$ cat config.mk
export PLATFORM = asap7
export DESIGN_NAME = ghost_mover
export DESIGN_NICKNAME = d
export VERILOG_FILES = /design/src/rtl/ghost_mover.sv
export SDC_FILE = /design/constraint.sdc
export NUM_CORES = 1
export LEC_CHECK = 0
export CAP_MARGIN = 25
export CORE_AREA = 1 1 30.5 30.7
export CORNER = BC
export DETAILED_ROUTE_END_ITERATION = 16
export DIE_AREA = 0 0 31.5 31.7
export DONT_BUFFER_PORTS = 1
export SKIP_CTS_REPAIR_TIMING = 1
export SYNTH_ARGS = -nofsm -noshare
export SYNTH_HDL_FRONTEND = slang
export SYNTH_SLANG_ARGS = --single-unit
$ cat constraint.sdc
# times in ps, capacitances in fF
create_clock -name clk -period 690 [get_ports clk]
set_input_delay 103.5 -clock clk [delete_from_list [all_inputs] [get_ports clk]]
set_output_delay 103.5 -clock clk [all_outputs]
set_load 0.5 [all_outputs]
$ cat src/rtl/ghost_mover.sv
// Tile-grid sprite mover: accepts a one-tile target, validates it, then walks 1 pixel per STEP_DIV clocks.
// Optional wall rejection is enabled by defining GHOST_MOVER_WALL_CHECK_EN.

`ifndef WIDTH
`define WIDTH 560
`endif
`ifndef HEIGHT
`define HEIGHT 620
`endif
`ifndef TILE_COL_NUM
`define TILE_COL_NUM 28
`endif
`ifndef TILE_ROW_NUM
`define TILE_ROW_NUM 31
`endif
`ifndef DIR_UP
`define DIR_UP 2'd0
`endif
`ifndef DIR_DOWN
`define DIR_DOWN 2'd1
`endif
`ifndef DIR_LEFT
`define DIR_LEFT 2'd2
`endif
`ifndef DIR_RIGHT
`define DIR_RIGHT 2'd3
`endif

module ghost_mover #(
    parameter int RESET_X  = 20,
    parameter int RESET_Y  = 160,
    parameter int TILE     = 20,
    parameter int STEP_DIV = 4
) (
    input  logic                                    clk,
    input  logic                                    reset,
    input  logic                                    req_valid,
    input  logic [$clog2(`WIDTH)-1:0]               req_x,
    input  logic [$clog2(`HEIGHT)-1:0]              req_y,
    input  logic [1:0]                              req_dir,
    output logic                                    req_ready,
    input  logic                                    freeze,
    input  logic [`TILE_ROW_NUM*`TILE_COL_NUM-1:0]  tilemap_walls,
    output logic [$clog2(`WIDTH)-1:0]               x,
    output logic [$clog2(`HEIGHT)-1:0]              y,
    output logic [1:0]                              direction,
    output logic                                    moving,
    output logic                                    arrived,
    output logic                                    blocked
);

    localparam int XW = $clog2(`WIDTH);
    localparam int YW = $clog2(`HEIGHT);
    localparam int CW = (STEP_DIV > 1) ? $clog2(STEP_DIV) : 1;
    localparam int NT = `TILE_ROW_NUM * `TILE_COL_NUM;
    localparam int IW = $clog2(NT);
    localparam logic [CW-1:0] CNT_MAX = CW'(STEP_DIV - 1);

    typedef enum logic [1:0] {
        S_IDLE  = 2'd0,
        S_CHECK = 2'd1,
        S_MOVE  = 2'd2
    } state_t;

    state_t          state_q, state_d;
    logic [XW-1:0]   tx_q, tx_d, x_q, x_d, nx_s;
    logic [YW-1:0]   ty_q, ty_d, y_q, y_d, ny_s;
    logic [1:0]      tdir_q, tdir_d, dir_q, dir_d;
    logic [CW-1:0]   cnt_q, cnt_d;
    logic            arrived_q, arrived_d, blocked_q, blocked_d;
    logic [31:0]     x32_s, y32_s, tx32_s, ty32_s;
    logic            on_grid_s, in_range_s, same_s, h_ok_s, v_ok_s, wall_hit_s, legal_s;
    logic            step_s, at_target_s;

    // Target legality, evaluated against the latched request during CHECK
    always_comb begin
        x32_s      = 32'(x_q);
        y32_s      = 32'(y_q);
        tx32_s     = 32'(tx_q);
        ty32_s     = 32'(ty_q);
        on_grid_s  = ((tx32_s % 32'(TILE)) == 32'd0) && ((ty32_s % 32'(TILE)) == 32'd0);
        in_range_s = (tx32_s <= 32'(`WIDTH - TILE)) && (ty32_s <= 32'(`HEIGHT - TILE));
        same_s     = (tx32_s == x32_s) && (ty32_s == y32_s);
        h_ok_s     = (ty32_s == y32_s) &&
                     (((tx32_s == x32_s + 32'(TILE)) && (tdir_q == `DIR_RIGHT)) ||
                      ((x32_s >= 32'(TILE)) && (tx32_s == x32_s - 32'(TILE)) && (tdir_q == `DIR_LEFT)));
        v_ok_s     = (tx32_s == x32_s) &&
                     (((ty32_s == y32_s + 32'(TILE)) && (tdir_q == `DIR_DOWN)) ||
                      ((y32_s >= 32'(TILE)) && (ty32_s == y32_s - 32'(TILE)) && (tdir_q == `DIR_UP)));
        legal_s    = on_grid_s && in_range_s && (same_s || h_ok_s || v_ok_s) && !wall_hit_s;
    end

`ifdef GHOST_MOVER_WALL_CHECK_EN
    logic [IW-1:0] wall_idx_s;
    // Wall lookup; index is only meaningful when the target is in range
    always_comb begin
        wall_idx_s = IW'((ty32_s / 32'(TILE)) * 32'(`TILE_COL_NUM) + (tx32_s / 32'(TILE)));
        wall_hit_s = in_range_s && tilemap_walls[wall_idx_s];
    end
`else
    logic unused_walls_s;
    assign unused_walls_s = ^tilemap_walls;
    assign wall_hit_s     = 1'b0;
`endif

    // One-pixel step toward the target along the committed direction
    always_comb begin
        nx_s = x_q;
        ny_s = y_q;
        case (dir_q)
            `DIR_RIGHT: nx_s = x_q + XW'(1);
            `DIR_LEFT:  nx_s = x_q - XW'(1);
            `DIR_DOWN:  ny_s = y_q + YW'(1);
            `DIR_UP:    ny_s = y_q - YW'(1);
            default:    nx_s = x_q;
        endcase
        step_s      = (state_q == S_MOVE) && !freeze && (cnt_q == CNT_MAX);
        at_target_s = (nx_s == tx_q) && (ny_s == ty_q);
    end

    // FSM state register
    always_ff @(posedge clk) begin
        if (reset) begin
            state_q <= S_IDLE;
        end else begin
            state_q <= state_d;
        end
    end

    // FSM next-state logic
    always_comb begin
        state_d = state_q;
        case (state_q)
            S_IDLE: begin
                if (req_valid) state_d = S_CHECK;
                else           state_d = S_IDLE;
            end
            S_CHECK: begin
                if (legal_s && !same_s) state_d = S_MOVE;
                else                    state_d = S_IDLE;
            end
            S_MOVE: begin
                if (step_s && at_target_s) state_d = S_IDLE;
                else                       state_d = S_MOVE;
            end
            default: state_d = S_IDLE;
        endcase
    end

    // FSM-decoded outputs; ready is withheld while reset is asserted
    always_comb begin
        req_ready = (state_q == S_IDLE) && !reset;
        moving    = (state_q == S_MOVE);
    end

    // Datapath next-state: target latch, position, direction, step counter, pulses
    always_comb begin
        tx_d      = tx_q;
        ty_d      = ty_q;
        tdir_d    = tdir_q;
        x_d       = x_q;
        y_d       = y_q;
        dir_d     = dir_q;
        cnt_d     = cnt_q;
        arrived_d = 1'b0;
        blocked_d = 1'b0;
        case (state_q)
            S_IDLE: begin
                if (req_valid) begin
                    tx_d   = req_x;
                    ty_d   = req_y;
                    tdir_d = req_dir;
                end else begin
                    tx_d   = tx_q;
                end
            end
            S_CHECK: begin
                if (!legal_s) begin
                    blocked_d = 1'b1;
                end else if (same_s) begin
                    arrived_d = 1'b1;
                end else begin
                    dir_d = tdir_q;
                    cnt_d = '0;
                end
            end
            S_MOVE: begin
                if (freeze) begin
                    cnt_d = cnt_q;
                end else if (cnt_q == CNT_MAX) begin
                    cnt_d     = '0;
                    x_d       = nx_s;
                    y_d       = ny_s;
                    arrived_d = at_target_s;
                end else begin
                    cnt_d = cnt_q + CW'(1);
                end
            end
            default: cnt_d = '0;
        endcase
    end

    // Datapath registers
    always_ff @(posedge clk) begin
        if (reset) begin
            tx_q      <= XW'(RESET_X);
            ty_q      <= YW'(RESET_Y);
            tdir_q    <= `DIR_RIGHT;
            x_q       <= XW'(RESET_X);
            y_q       <= YW'(RESET_Y);
            dir_q     <= `DIR_RIGHT;
            cnt_q     <= '0;
            arrived_q <= 1'b0;
            blocked_q <= 1'b0;
        end else begin
            tx_q      <= tx_d;
            ty_q      <= ty_d;
            tdir_q    <= tdir_d;
            x_q       <= x_d;
            y_q       <= y_d;
            dir_q     <= dir_d;
            cnt_q     <= cnt_d;
            arrived_q <= arrived_d;
            blocked_q <= blocked_d;
        end
    end

    assign x         = x_q;
    assign y         = y_q;
    assign direction = dir_q;
    assign arrived   = arrived_q;
    assign blocked   = blocked_q;

endmodule

Word level (Yosys, flattened, before mapping):

Index checks and enable logic that the tools add are counted.

* bits in registers: 50
* input port bits: 894
* output and inout bits: 26
* logic and storage cells: 102

* $add $sub $neg: 9
* divide/modulo/power cells: 2
* magnitude comparators: 4
* eq/ne operators: 20
* mux-type cells: 17
* bitwise gates (word level): 4
* reductions and logical operators: 36

Operators by type and width (count)
* 10-bit by 32-bit equality test with 1-bit output: 2
* 32-bit zero test: 2
* 10-bit by 5-bit modulo with 32-bit output (second input constant): 2
* 10-bit equality test: 4
* 10-bit case mux with 2 select lines: 2
* 10-bit by 5-bit adder with 11-bit output (second input constant): 2
* 10-bit by 11-bit equality test with 1-bit output: 2
* 10-bit by 5-bit subtractor with 11-bit output (second input constant): 2
* 10-bit by 1-bit adder with 10-bit output (second input constant): 2
* 10-bit by 5-bit >= comparator with 1-bit output (second input constant): 2
* 10-bit <= comparator (second input constant): 2
* 10-bit by 1-bit subtractor with 10-bit output (second input constant): 2
* 1-bit logical AND: 19
* 2-bit equality test (second input constant): 6
* 2-bit 2-to-1 mux: 6
* 2-bit case mux with 3 select lines: 2
* 2-bit by 1-bit equality test with 1-bit output (second input constant): 3
* 2-bit zero test: 3
* 1-bit 2-to-1 mux: 6
* 2-bit inequality test (second input constant): 3
* 3-bit AND reduction: 2
* 1-bit logical OR: 4
* 1-bit NOT: 4
* 4-bit AND reduction: 1
* 5 further kinds: 7

Longest topological paths before layout:

Gate-level depths: netlist of the first run.

* depth in word-level cells: 12
* mapped depth: 20
* gate-level depth less buffers: 18

Worst setup path before layout of the first run:

No wires, ideal clock.

* path type: reg-to-reg
* start point: reg dir_q[1] (netlist: direction[1])
* end point: reg state_q[1]
* setup time: 6.9 ps
* arrival time: 449.4 ps
* data required time: 683.1 ps
* slack: 233.6 ps
* cell stages (with the launch flop): 19
* buffers on the path: 2
* clock period less this slack: 456.4 ps
* path through: DFFHQNx1 -> BUFx4f -> INVx1 -> BUFx3 -> AND2x2 -> INVx1 -> FAx1 -> OA21x2 -> OAI21x1 -> FAx1 -> INVx1 -> FAx1 -> AO21x1 -> AO22x1 -> OR4x1 -> OR5x1 -> OR5x1 -> OA31x2 -> OA21x2

* longest elaborated chain between the ends: 7
* elaborated cells between the ends (all ways): 12
* classes of those cells: eq/ne (5); mux (4); reduce/logical (3)

RTL lines
* start, declared: line 68 `logic [1:0] tdir_q, tdir_d, dir_q, dir_d;`
* start signal, assigned: line 211 `` dir_q <= `DIR_RIGHT; ``
* start signal, assigned: line 221 `dir_q <= dir_d;`
* 2-bit equality test, or another cell as far along: line 110 `case (dir_q)`
* 10-bit case mux with 2 select lines: line 110
* 10-bit equality test: line 118 `at_target_s = (nx_s == tx_q) && (ny_s == ty_q);`
* 1-bit logical AND *: line 118
* 1-bit logical AND *: line 143 `if (step_s && at_target_s) state_d = S_IDLE;`
* 2-bit 2-to-1 mux *: line 143
* 2-bit case mux with 3 select lines *: line 133 `case (state_q)`
* end signal, assigned: line 126 `state_q <= state_d;`
* end, declared: line 65 `state_t state_q, state_d;`

Every way passes the cells marked *; elsewhere a longest branch is shown, timed or not.
A chain may end at the register's enable or synchronous reset.

Final worst setup path of the first run:

Same ends and word-level chain as after synthesis.

==> summary.md, run 1 <==
| Metric | Value |
|---|---|
| Result of the run | finished, final reports clean |
| Critical Path Sink Type | flip-flop |
| Ys flop type | DFFHQNx1 |
| Share of the synthesized area in the top cell type | approximately 18% |
| FILL cells | 3268 |
| VDD IR max | between 1000 and 1500 uV |
| Final wirelength | between 2000 and 2500 um |
| Cells after Synth | a little under 700 |
| Sequential Power Share | 43.7% |
| WL/cell | 2.32 um |
| Fin nets | between 1.5k and 2k |
| Slew @ Worst Pin | between 150 and 200 ps |
| Vias | about 6.1k |
| Final worst-path cycle share | between 70% and 80% |
| Combinational power share | 30.2% |
| Internal | 0.196 mW |
| Final setup violation count | 0 |
| Max-slew headroom | 49.5% |
| Yosys cell types | 49 |
| Max Cap Viol | 0 |
| Vias per inst | about 6.7 |
| # IOs | about 900 |
| Post-route ant nets | 0 |
| CTS tree | done |
| Antenna cells | 0 |
| Unrepaired setup endpoints after global routing | false |
| Max-slew violations | 0 |
| Register area | about 15 um^2 |
| Worst hold slack | 39.8 ps |
| Die height | roughly 32 um |
| CTS Buffer Depth | 2 |
| Switch share | between 30% and 40% |
| CTS Buf Count | 5 |
| Gr usage total | 2.48% |
| Seq cells post-synth | 50 |
| First-pass GRT wire length | 3120 um |
| Setup TNS | 0 ps |
| FP Rows | 109 |
| Syn nets | 1581 |
| Vias in the first global route | 5450 |
| Seq/Total Area, Yosys | between 10% and 20% |
| Later-pin clock latency in the skew report | 41 ps |
| Largest net degree at the start of global routing | between 40 and 50 |
| Clock Sinks | 50 |
| H-tree levels | 2 |
| Routability cong. | 0.529 |
| Area leader, netlist | DFFHQNx1 |
| Asr flop ratio synth | 0% |
| Post-route clock skew | about 3.2 ps |
| Chip Width | roughly 32 um |
| Share of post-route cells with drive strength above 1 | between 30% and 40% |
| Multi-input gate area | ~57 um^2 |
| Arr. time, crit path | 559 ps |
| Leakage Power | ~55 nW |
| Synth Cell Area | just under 80 um^2 |
| Core area | 866 um^2 |
| Pwr Density | between 3000 and 4000 nW/um^2 |
| P_sw | around 0.1 mW |
| Dpl cells | ~900 |
| Synth warn | 1 |
| Crit Path Category | flip-flop to flip-flop |
| Iter 0 DRT Violations | 137 |
| DP HPWL | approximately 1600 um |
| Length of the first detailed-routing pass in iterations | 4 |
| Total grt overflow | 0 |
| Final hold violation count | 0 |
| Maximum clock rate | about 1.9 GHz |
| Initial Util | under 10% |
| Min-Delay Path Class | flip-flop to flip-flop |
| Avg Cell Area, Syn | around 0.12 um^2 |
| Post-route minimum period | roughly 520 ps |
| Crit path max fanout | 18 |
| CP startpoint kind | flip-flop |
| Largest cells by area after synthesis | DFFHQNx1, XNOR2x2, NAND2x1, AO21x1, OA211x2 |
| Full die area | ~1000 um^2 |
| Clock group share of total power | between 20% and 30% |
| Layout area overhead | 5.39% |
| WP data required | about 730 ps |
| Non-Filler Instances | about 900 |
| Worst-path clk slew | around 17 ps |
| Buffers on Ports | 0 |
| Drt drc | 0 |
| Clock root cell | BUFx8 |
## state kept, by name (all words and copies together), names as in the netlist
| signal | cells |
|---|---|
| arrived | 1 |
| ty_q | 10 |
| tdir_q | 2 |
| x | 10 |
| cnt_q | 2 |
| tx_q | 10 |
| blocked | 1 |
| direction | 2 |
| state_q | 2 |
| y | 10 |
## layout by cell type (no fill, tap or decap), types with 6 or more instances in the layout
cell,netlist,routed
AOI21x1,12,12
OR4x1,25,25
DFFHQNx1,50,50
OA21x2,24,24
OR5x1,14,14
NOR2x1,19,19
OA211x2,34,34
NAND2x1,59,59
INVx2,6,6
XOR2x2,21,21
INVx1,50,50
AND3x1,36,36
XNOR2x2,48,48
AO21x1,56,56
AND2x2,33,33
OR2x2,13,13
OR3x1,39,39
OAI21x1,16,16
AND5x1,8,8
AND4x1,12,12
## worst max-delay path, stage by stage (launching register included)
cell	delay, ps
DFFHQNx1	79
INVx1	17
BUFx3	29
AND2x2	24
INVx1	20
FAx1	34
OA21x2	24
OAI21x1	9
FAx1	25
INVx1	21
FAx1	47
AO21x1	25
AO22x1	21
OR4x1	27
OR5x1	33
OR5x1	43
OA31x2	21
OA21x2	16
## logic make-up after synthesis
family / after synthesis / synth area share (%)
AO/OA/AOI/OAI: 171 / 24.3
XOR/XNOR: 69 / 13.9
adder cells (fa/ha/maj): 6 / 1.45
buffers and inverters: 116 / 9.88
flip-flops: 50 / 18.3
AND/OR/NAND/NOR: 270 / 32.1
## metal layers
metal	global-route usage (%)	vias to the layer above	routed length, um	share of wire [%]
M3	4.98	428	1030	49
M4	1.53	43	302	14
M6	0	0	0	0
M7	0	-	0	0
M2	4.91	3360	716	34
M1	-	2296	-	-
M5	0.690	0	58	2.8
## synthesized netlist by cell type, types with 5 or more instances
cell type	instances
FAx1	5
AOI21x1	12
XNOR2x2	48
AND4x1	12
OR4x1	25
OA211x2	34
OR2x2	13
DFFHQNx1	50
BUFx2	37
XOR2x2	21
NAND2x1	59
OA21x2	24
BUFx4f	9
OR3x1	39
OR5x1	14
AND2x2	33
BUFx3	7
NOR2x1	19
NAND3x1	5
OAI21x1	16
AO21x1	56
AND3x1	36
AND5x1	8
INVx2	6
INVx1	50
## power by group through the flow
stage | clock network [mW] | registers (mW) | logic [mW]
3_5_place_dp | 0 | 0.132 | 0.0877
3_3_place_gp | 0 | 0.132 | 0.0873
4_1_cts | 0.0786 | 0.129 | 0.0881
6_report | 0.0768 | 0.128 | 0.0888
2_1_floorplan | 0 | 0.120 | 0.0962
5_1_grt | 0.0814 | 0.129 | 0.0923
## cell type report
type / count / share of cell area [%]
multi-input cells: 516 / 68.1
flip-flops and latches: 50 / 17.4
well taps: 273 / 9.49
inverters: 59 / 3.34
clock buffers: 5 / 1.04
repair buffers: 3 / 0.313
clock inverters: 3 / 0.296
## worst paths after layout
path,startpoint,endpoint,slack [ps],depth (start not counted)
max reg2reg,direction[1],state_q[1],168,17
min reg2reg,cnt_q[1],cnt_q[1],40,1
max,direction[1],state_q[1],168,17
min,cnt_q[1],cnt_q[1],40,1
## stage by stage
| stage | instance area [um^2] | util [%] | setup WS [ps] | total power, mW |
|---|---|---|---|---|
| floorplan | 79.6 | - | 234 | 0.216 |
| global placement | 82.7 | 9.55 | 169 | 0.219 |
| detailed placement | 82.7 | 9.55 | 168 | 0.220 |
| CTS | 83.9 | 9.68 | 167 | 0.295 |
| global route | 83.9 | 9.68 | 150 | 0.303 |
| finish | 83.9 | 9.68 | 168 | 0.294 |
Note: power is estimated with default switching activity, not from simulation.
==> inputs of run 2 (changes only) <==
clock period = 500 ps   (was 690 ps; I/O delays follow)
==> run 2 against run 1 <==
Against the previous run:
- routed wire length is 2.3% lower
- setup slack worse by 110 ps
- final area is 0.73% higher
- count of clock-buffer cells in the layout is 1 higher
- register-to-register slack worse by 110 ps
- critical endpoint unchanged
- highest routed layer unchanged
==> summary.md, run 2 (synthesized netlist as in run 1, its figures left out) <==
| Metric | Value |
|---|---|
| Result of the run | finished, final reports clean (unchanged) |
| Maximum clock rate | 2.28 GHz (was 1.91 GHz) |
| Final setup violation count | 0 (unchanged) |
| M4 Routed Length | 284 um (was 302 um) |
| WL/cell | 2.25 um (was 2.32 um) |
| Drt drc | 0 (unchanged) |
| Arr. time, crit path | 475 ps (was 559 ps) |
| Largest net degree at the start of global routing | 24 (was 46) |
| Initial Util | 9.19% (unchanged) |
| Core area | 866 um^2 (unchanged) |
| Final Util | 9.75% (was 9.68%) |
| Antenna cells | 0 (unchanged) |
| Full die area | 999 um^2 (unchanged) |
| FP Rows | 109 (unchanged) |
| CTS tree | done (unchanged) |
| Max-slew violations | 0 (unchanged) |
| R2R setup slack | 61 ps (was 168 ps) |
| Post-route minimum period | 439 ps (was 523 ps) |
| Buffers on Ports | 0 (unchanged) |
| CTS Buffer Depth | 2 (unchanged) |
| Final hold violation count | 0 (unchanged) |
| FILL cells | 3271 (was 3268) |
| Commonest cells after routing, fill and taps aside | NAND2x1, AO21x1, INVx1, DFFHQNx1, XNOR2x2 (unchanged) |
| Slowest stage delay, CP | 47 ps (was 79 ps) |
| Length of the first detailed-routing pass in iterations | 4 (unchanged) |
| Vias in the first global route | 5318 (was 5450) |
| Design area | 84.5 um^2 (was 83.9 um^2) |
| Vias | 6061 (was 6127) |
| Iter 0 DRT Violations | 132 (was 137) |
| Total grt overflow | 0 (unchanged) |
| Register area | 14.6 um^2 (unchanged) |
| Final wirelength | 2060 um (was 2110 um) |
| First-pass GRT wire length | 3030 um (was 3120 um) |
| CTS Buf Count | 5 (unchanged) |
| Min-Delay Path Class | flip-flop to flip-flop (unchanged) |
| Slowest cell on the critical path | FAx1 (was DFFHQNx1) |
| DP HPWL | 1640 um (about the same) |
| Multi-input gate area | 57.1 um^2 (unchanged) |
| Crit path cell chain | INVx1 -> AND2x2 -> INVx1 -> FAx1 -> OA21x2 -> OAI21x1 -> FAx1 -> INVx1 -> FAx1 -> AO21x1 -> AO22x1 -> OR4x1 -> OR5x1 -> OR5x1 -> OA31x2 -> OA21x2 (was INVx1 -> BUFx3 -> AND2x2 -> INVx1 -> FAx1 -> OA21x2 -> OAI21x1 -> FAx1 -> INVx1 -> FAx1 -> AO21x1 -> AO22x1 -> OR4x1 -> OR5x1 -> OR5x1 -> OA31x2 -> OA21x2) |
| # IOs | 920 (unchanged) |
| M2 wire length | 721 um (was 716 um) |
| Max Cap Viol | 0 (unchanged) |
| Fin nets | 1538 (was 1534) |
| Chip Width | 31.5 um (unchanged) |
| Buf/Inv on CP | 3 (was 4) |
| Dpl ws | 62.3 ps (was 168 ps) |
| WP data required | 536 ps (was 727 ps) |
| H-tree levels | 2 (unchanged) |
| Leakage Power | 55.3 nW (was 54.9 nW) |
| Unrepaired setup endpoints after global routing | false (unchanged) |
| Power Total | 0.410 mW (was 0.294 mW) |
| Crit path max-delay family | simple AND/OR/NAND/NOR gates (unchanged) |
| Crit path max fanout | 3 (was 18) |
| Max-slew headroom | 51.5% (was 49.5%) |
| Die height | 31.7 um (unchanged) |
| Crit Path Category | flip-flop to flip-flop (unchanged) |
| Post-route ant nets | 0 (unchanged) |
| Clock Sinks | 50 (unchanged) |
| Routed wl M3 | 1010 um (was 1030 um) |
| Vias per inst | 6.64 (was 6.74) |
| Gr usage total | 2.40% (was 2.48%) |
| VDD IR max | 1790 uV (was 1320 uV) |
| Worst hold slack | 40.9 ps (was 39.8 ps) |
| Cell Area, Placed | 83.1 um^2 (was 82.7 um^2) |
| Share of post-route cells with drive strength above 1 | 33.3% (was 32.9%) |
| Most common cell after layout, fill and taps aside | NAND2x1 (unchanged) |
| Setup TNS | 0 ps (unchanged) |
| Final worst-path cycle share | 87.8% (was 75.7%) |
| Worst-path clk slew | 17 ps (about the same) |
| Layout area overhead | 6.16% (was 5.39%) |
| Routability cong. | 0.528 (was 0.529) |
| Pwr Density | 4850 nW/um^2 (was 3510 nW/um^2) |
| Non-Filler Instances | 913 (was 909) |
| Final setup margin | 60.8 ps (was 168 ps) |
| CP startpoint kind | flip-flop (unchanged) |
| Critical Path Sink Type | flip-flop (unchanged) |
| Dpl cells | 905 (was 901) |
| Later-pin clock latency in the skew report | 40 ps (was 41 ps) |
| Post-route clock skew | 3.95 ps (was 3.16 ps) |
| Clock root cell | BUFx8 (unchanged) |
| Slew @ Worst Pin | 155 ps (was 162 ps) |
[run 2: final timing paths]
path	startpoint	end	depth (start not counted)
hold reg to reg	cnt_q[1]	cnt_q[1]	1
setup / recovery	direction[1]	state_q[1]	16
setup reg to reg	direction[1]	state_q[1]	16
hold / removal	cnt_q[1]	cnt_q[1]	1
[run 2: final cells by class]
type | count | share of cell area [%]
inverters | 59 | 3.31
well taps | 273 | 9.42
clock buffers | 6 | 1.17
repair buffers | 7 | 0.725
flip-flops and latches | 50 | 17.3
multi-input cells | 516 | 67.6
clock inverters | 2 | 0.466
[run 2: power by group]
group          internal [mW]  switching (mW)  leakage (nW)
Combinational         0.0656          0.0577          46.6
Clock                 0.0534          0.0577         0.991
Sequential             0.156          0.0192          7.73
[run 2: layer usage]
| metal | GRT usage, % | share of wire [%] | up-vias |
|---|---|---|---|
| M6 | 0 | 0 | 0 |
| M7 | 0 | 0 | - |
| M5 | 0.533 | 1.8 | 0 |
| M1 | - | - | 2304 |
| M2 | 4.87 | 35 | 3338 |
| M3 | 4.90 | 49 | 386 |
| M4 | 1.38 | 14 | 33 |
==> inputs of run 3 (changes only) <==
==> constraint.sdc (replaced) <==
# times in ps, capacitances in fF
create_clock -name clk -period 500 [get_ports clk]
set_input_delay 100 -clock clk [delete_from_list [all_inputs] [get_ports clk]]
set_output_delay 100 -clock clk [all_outputs]
set_load 0.5 [all_outputs]
==> run 3 against run 2 <==
Against the previous run:
- flip-flop and latch count is the same
- first-iteration DRC count grew 64%
- die area is the same
- core utilization is essentially flat
- via count shrank 2.0%
- final area shrank 0.24%
- sequential power is essentially flat
- global-route usage is essentially flat
- hold slack gained 0.32 ps
- clock power is essentially flat
- critical endpoint unchanged
- largest cell class unchanged
- highest routed layer unchanged
==> summary.md, run 3 (synthesized netlist as in run 1, its figures left out) <==
| Metric | Value |
|---|---|
| Final setup violation count | 0 (unchanged) |
| Full die area | 999 um^2 (unchanged) |
| Cell Area, Placed | 83.1 um^2 (unchanged) |
| Max-slew violations | 0 (unchanged) |
| Clock root cell | BUFx8 (unchanged) |
| Length of the first detailed-routing pass in iterations | 4 (unchanged) |
| Initial Util | 9.19% (unchanged) |
| Buffers on Ports | 0 (unchanged) |
| Worst-path clk slew | 15 ps (was 17 ps) |
| Share of post-route cells with drive strength above 1 | 33.3% (unchanged) |
| CTS Buffer Depth | 2 (unchanged) |
| Chip Width | 31.5 um (unchanged) |
| Slew @ Worst Pin | 140 ps (was 155 ps) |
| CP startpoint kind | flip-flop (unchanged) |
| Largest net degree at the start of global routing | 37 (was 24) |
| Most common cell after layout, fill and taps aside | NAND2x1 (unchanged) |
| Non-Filler Instances | 913 (unchanged) |
| Layout area overhead | 5.90% (was 6.16%) |
| Max-slew headroom | 56.2% (was 51.5%) |
| Fin nets | 1538 (unchanged) |
| Result of the run | finished, final reports clean (unchanged) |
| Later-pin clock latency in the skew report | 40 ps (about the same) |
| Crit Path Category | flip-flop to flip-flop (unchanged) |
| Commonest cells after routing, fill and taps aside | NAND2x1, AO21x1, INVx1, DFFHQNx1, XNOR2x2 (unchanged) |
| Setup TNS | 0 ps (unchanged) |
| CTS tree | done (unchanged) |
| First-pass GRT wire length | 3060 um (was 3030 um) |
| Max Cap Viol | 0 (unchanged) |
| Pwr Density | 4860 nW/um^2 (was 4850 nW/um^2) |
| Routability cong. | 0.531 (was 0.528) |
| WL/cell | 2.23 um (was 2.25 um) |
| H-tree levels | 2 (unchanged) |
| Iter 0 DRT Violations | 217 (was 132) |
| # IOs | 920 (unchanged) |
| Leakage Power | 55.3 nW (about the same) |
| Maximum clock rate | 2.29 GHz (was 2.28 GHz) |
| Total grt overflow | 0 (unchanged) |
| Post-route clock skew | 3.21 ps (was 3.95 ps) |
| Vias per inst | 6.51 (was 6.64) |
| M4 Routed Length | 288 um (was 284 um) |
| Routed wl M3 | 996 um (was 1010 um) |
| Crit path max-delay family | simple AND/OR/NAND/NOR gates (unchanged) |
| M2 wire length | 707 um (was 721 um) |
| Unrepaired setup endpoints after global routing | false (unchanged) |
| Critical Path Sink Type | flip-flop (unchanged) |
| Drt drc | 0 (unchanged) |
| Power Total | 0.409 mW (was 0.410 mW) |
| WP data required | 536 ps (about the same) |
| Worst hold slack | 41.3 ps (was 40.9 ps) |
| Min-Delay Path Class | flip-flop to flip-flop (unchanged) |
| Slowest cell on the critical path | FAx1 (unchanged) |
| Gr usage total | 2.43% (was 2.40%) |
| FILL cells | 3284 (was 3271) |
| Buf/Inv on CP | 3 (unchanged) |
| Vias in the first global route | 5333 (was 5318) |
| Dpl cells | 905 (unchanged) |
| Crit path max fanout | 3 (unchanged) |
| Clock Sinks | 50 (unchanged) |
| Crit path cell chain | INVx1 -> AND2x2 -> INVx1 -> FAx1 -> AO21x1 -> OAI21x1 -> FAx1 -> INVx1 -> FAx1 -> AO21x1 -> AO22x1 -> OR4x1 -> OR5x1 -> OR5x1 -> OA31x2 -> OA21x2 (was INVx1 -> AND2x2 -> INVx1 -> FAx1 -> OA21x2 -> OAI21x1 -> FAx1 -> INVx1 -> FAx1 -> AO21x1 -> AO22x1 -> OR4x1 -> OR5x1 -> OR5x1 -> OA31x2 -> OA21x2) |
| Final hold violation count | 0 (unchanged) |
| Core area | 866 um^2 (unchanged) |
| Arr. time, crit path | 473 ps (was 475 ps) |
| DP HPWL | 1610 um (was 1640 um) |
| Antenna cells | 0 (unchanged) |
| CTS Buf Count | 5 (unchanged) |
| Die height | 31.7 um (unchanged) |
| Final wirelength | 2040 um (was 2060 um) |
| VDD IR max | 1470 uV (was 1790 uV) |
| Post-route minimum period | 437 ps (was 439 ps) |
| Slowest stage delay, CP | 46 ps (was 47 ps) |
| Design area | 84.3 um^2 (was 84.5 um^2) |
| Vias | 5940 (was 6061) |
| Post-route ant nets | 0 (unchanged) |
| Final worst-path cycle share | 87.4% (was 87.8%) |
| FP Rows | 109 (unchanged) |
-- run 3: changes by cell type in the layout (fill, tap and decap cells not counted) --
| cell | change |
|---|---|
| INVx6 | +1 |
| INVx3 | -1 |
| CKINVDCx5p33 | -1 |
| BUFx2 | +1 |
-- run 3: stage by stage --
| step | setup slack (ps) | util (%) |
|---|---|---|
| detailed placement | 64.7 | 9.59 |
| global route | 49.0 | 9.73 |
| finish | 63.1 | 9.73 |
| CTS | 63.5 | 9.73 |
| floorplan | 43.6 | - |
| global placement | 65.3 | 9.59 |
-- run 3: metal layers --
layer  vias to the layer above  track usage, %  share of wire [%]
M1                        2304               -                  -
M2                        3265            4.89                 35
M3                         342            4.82                 49
M4                          29            1.48                 14
M5                           0           0.650                2.4
M6                           0               0                  0
M7                           -               0                  0
-- run 3: worst paths after layout --
kind                                    to  cells after the start  slack (ps)         start
worst min register to register    cnt_q[1]                      1          41      cnt_q[1]
worst max-delay path            state_q[1]                     16          63  direction[1]
worst min-delay path              cnt_q[1]                      1          41      cnt_q[1]
worst max register to register  state_q[1]                     16          63  direction[1]
-- run 3: area by class of cell --
cell class	instances	area [um^2]	share of cell area, %
Multi-Input combinational cell	516	57.1	67.8
Sequential cell	50	14.6	17.3
Tap cell	273	7.96	9.45
Inverter	59	2.80	3.32
Clock buffer	7	1.06	1.26
Timing Repair Buffer	7	0.612	0.727
Clock inverter	1	0.117	0.138
-- run 3: power breakdown --
| part | switching (mW) | total, mW | internal (mW) |
|---|---|---|---|
| Clock | 0.0554 | 0.110 | 0.0548 |
| Combinational | 0.0578 | 0.123 | 0.0655 |
| Sequential | 0.0193 | 0.176 | 0.156 |
| Total | 0.132 | 0.409 | 0.277 |
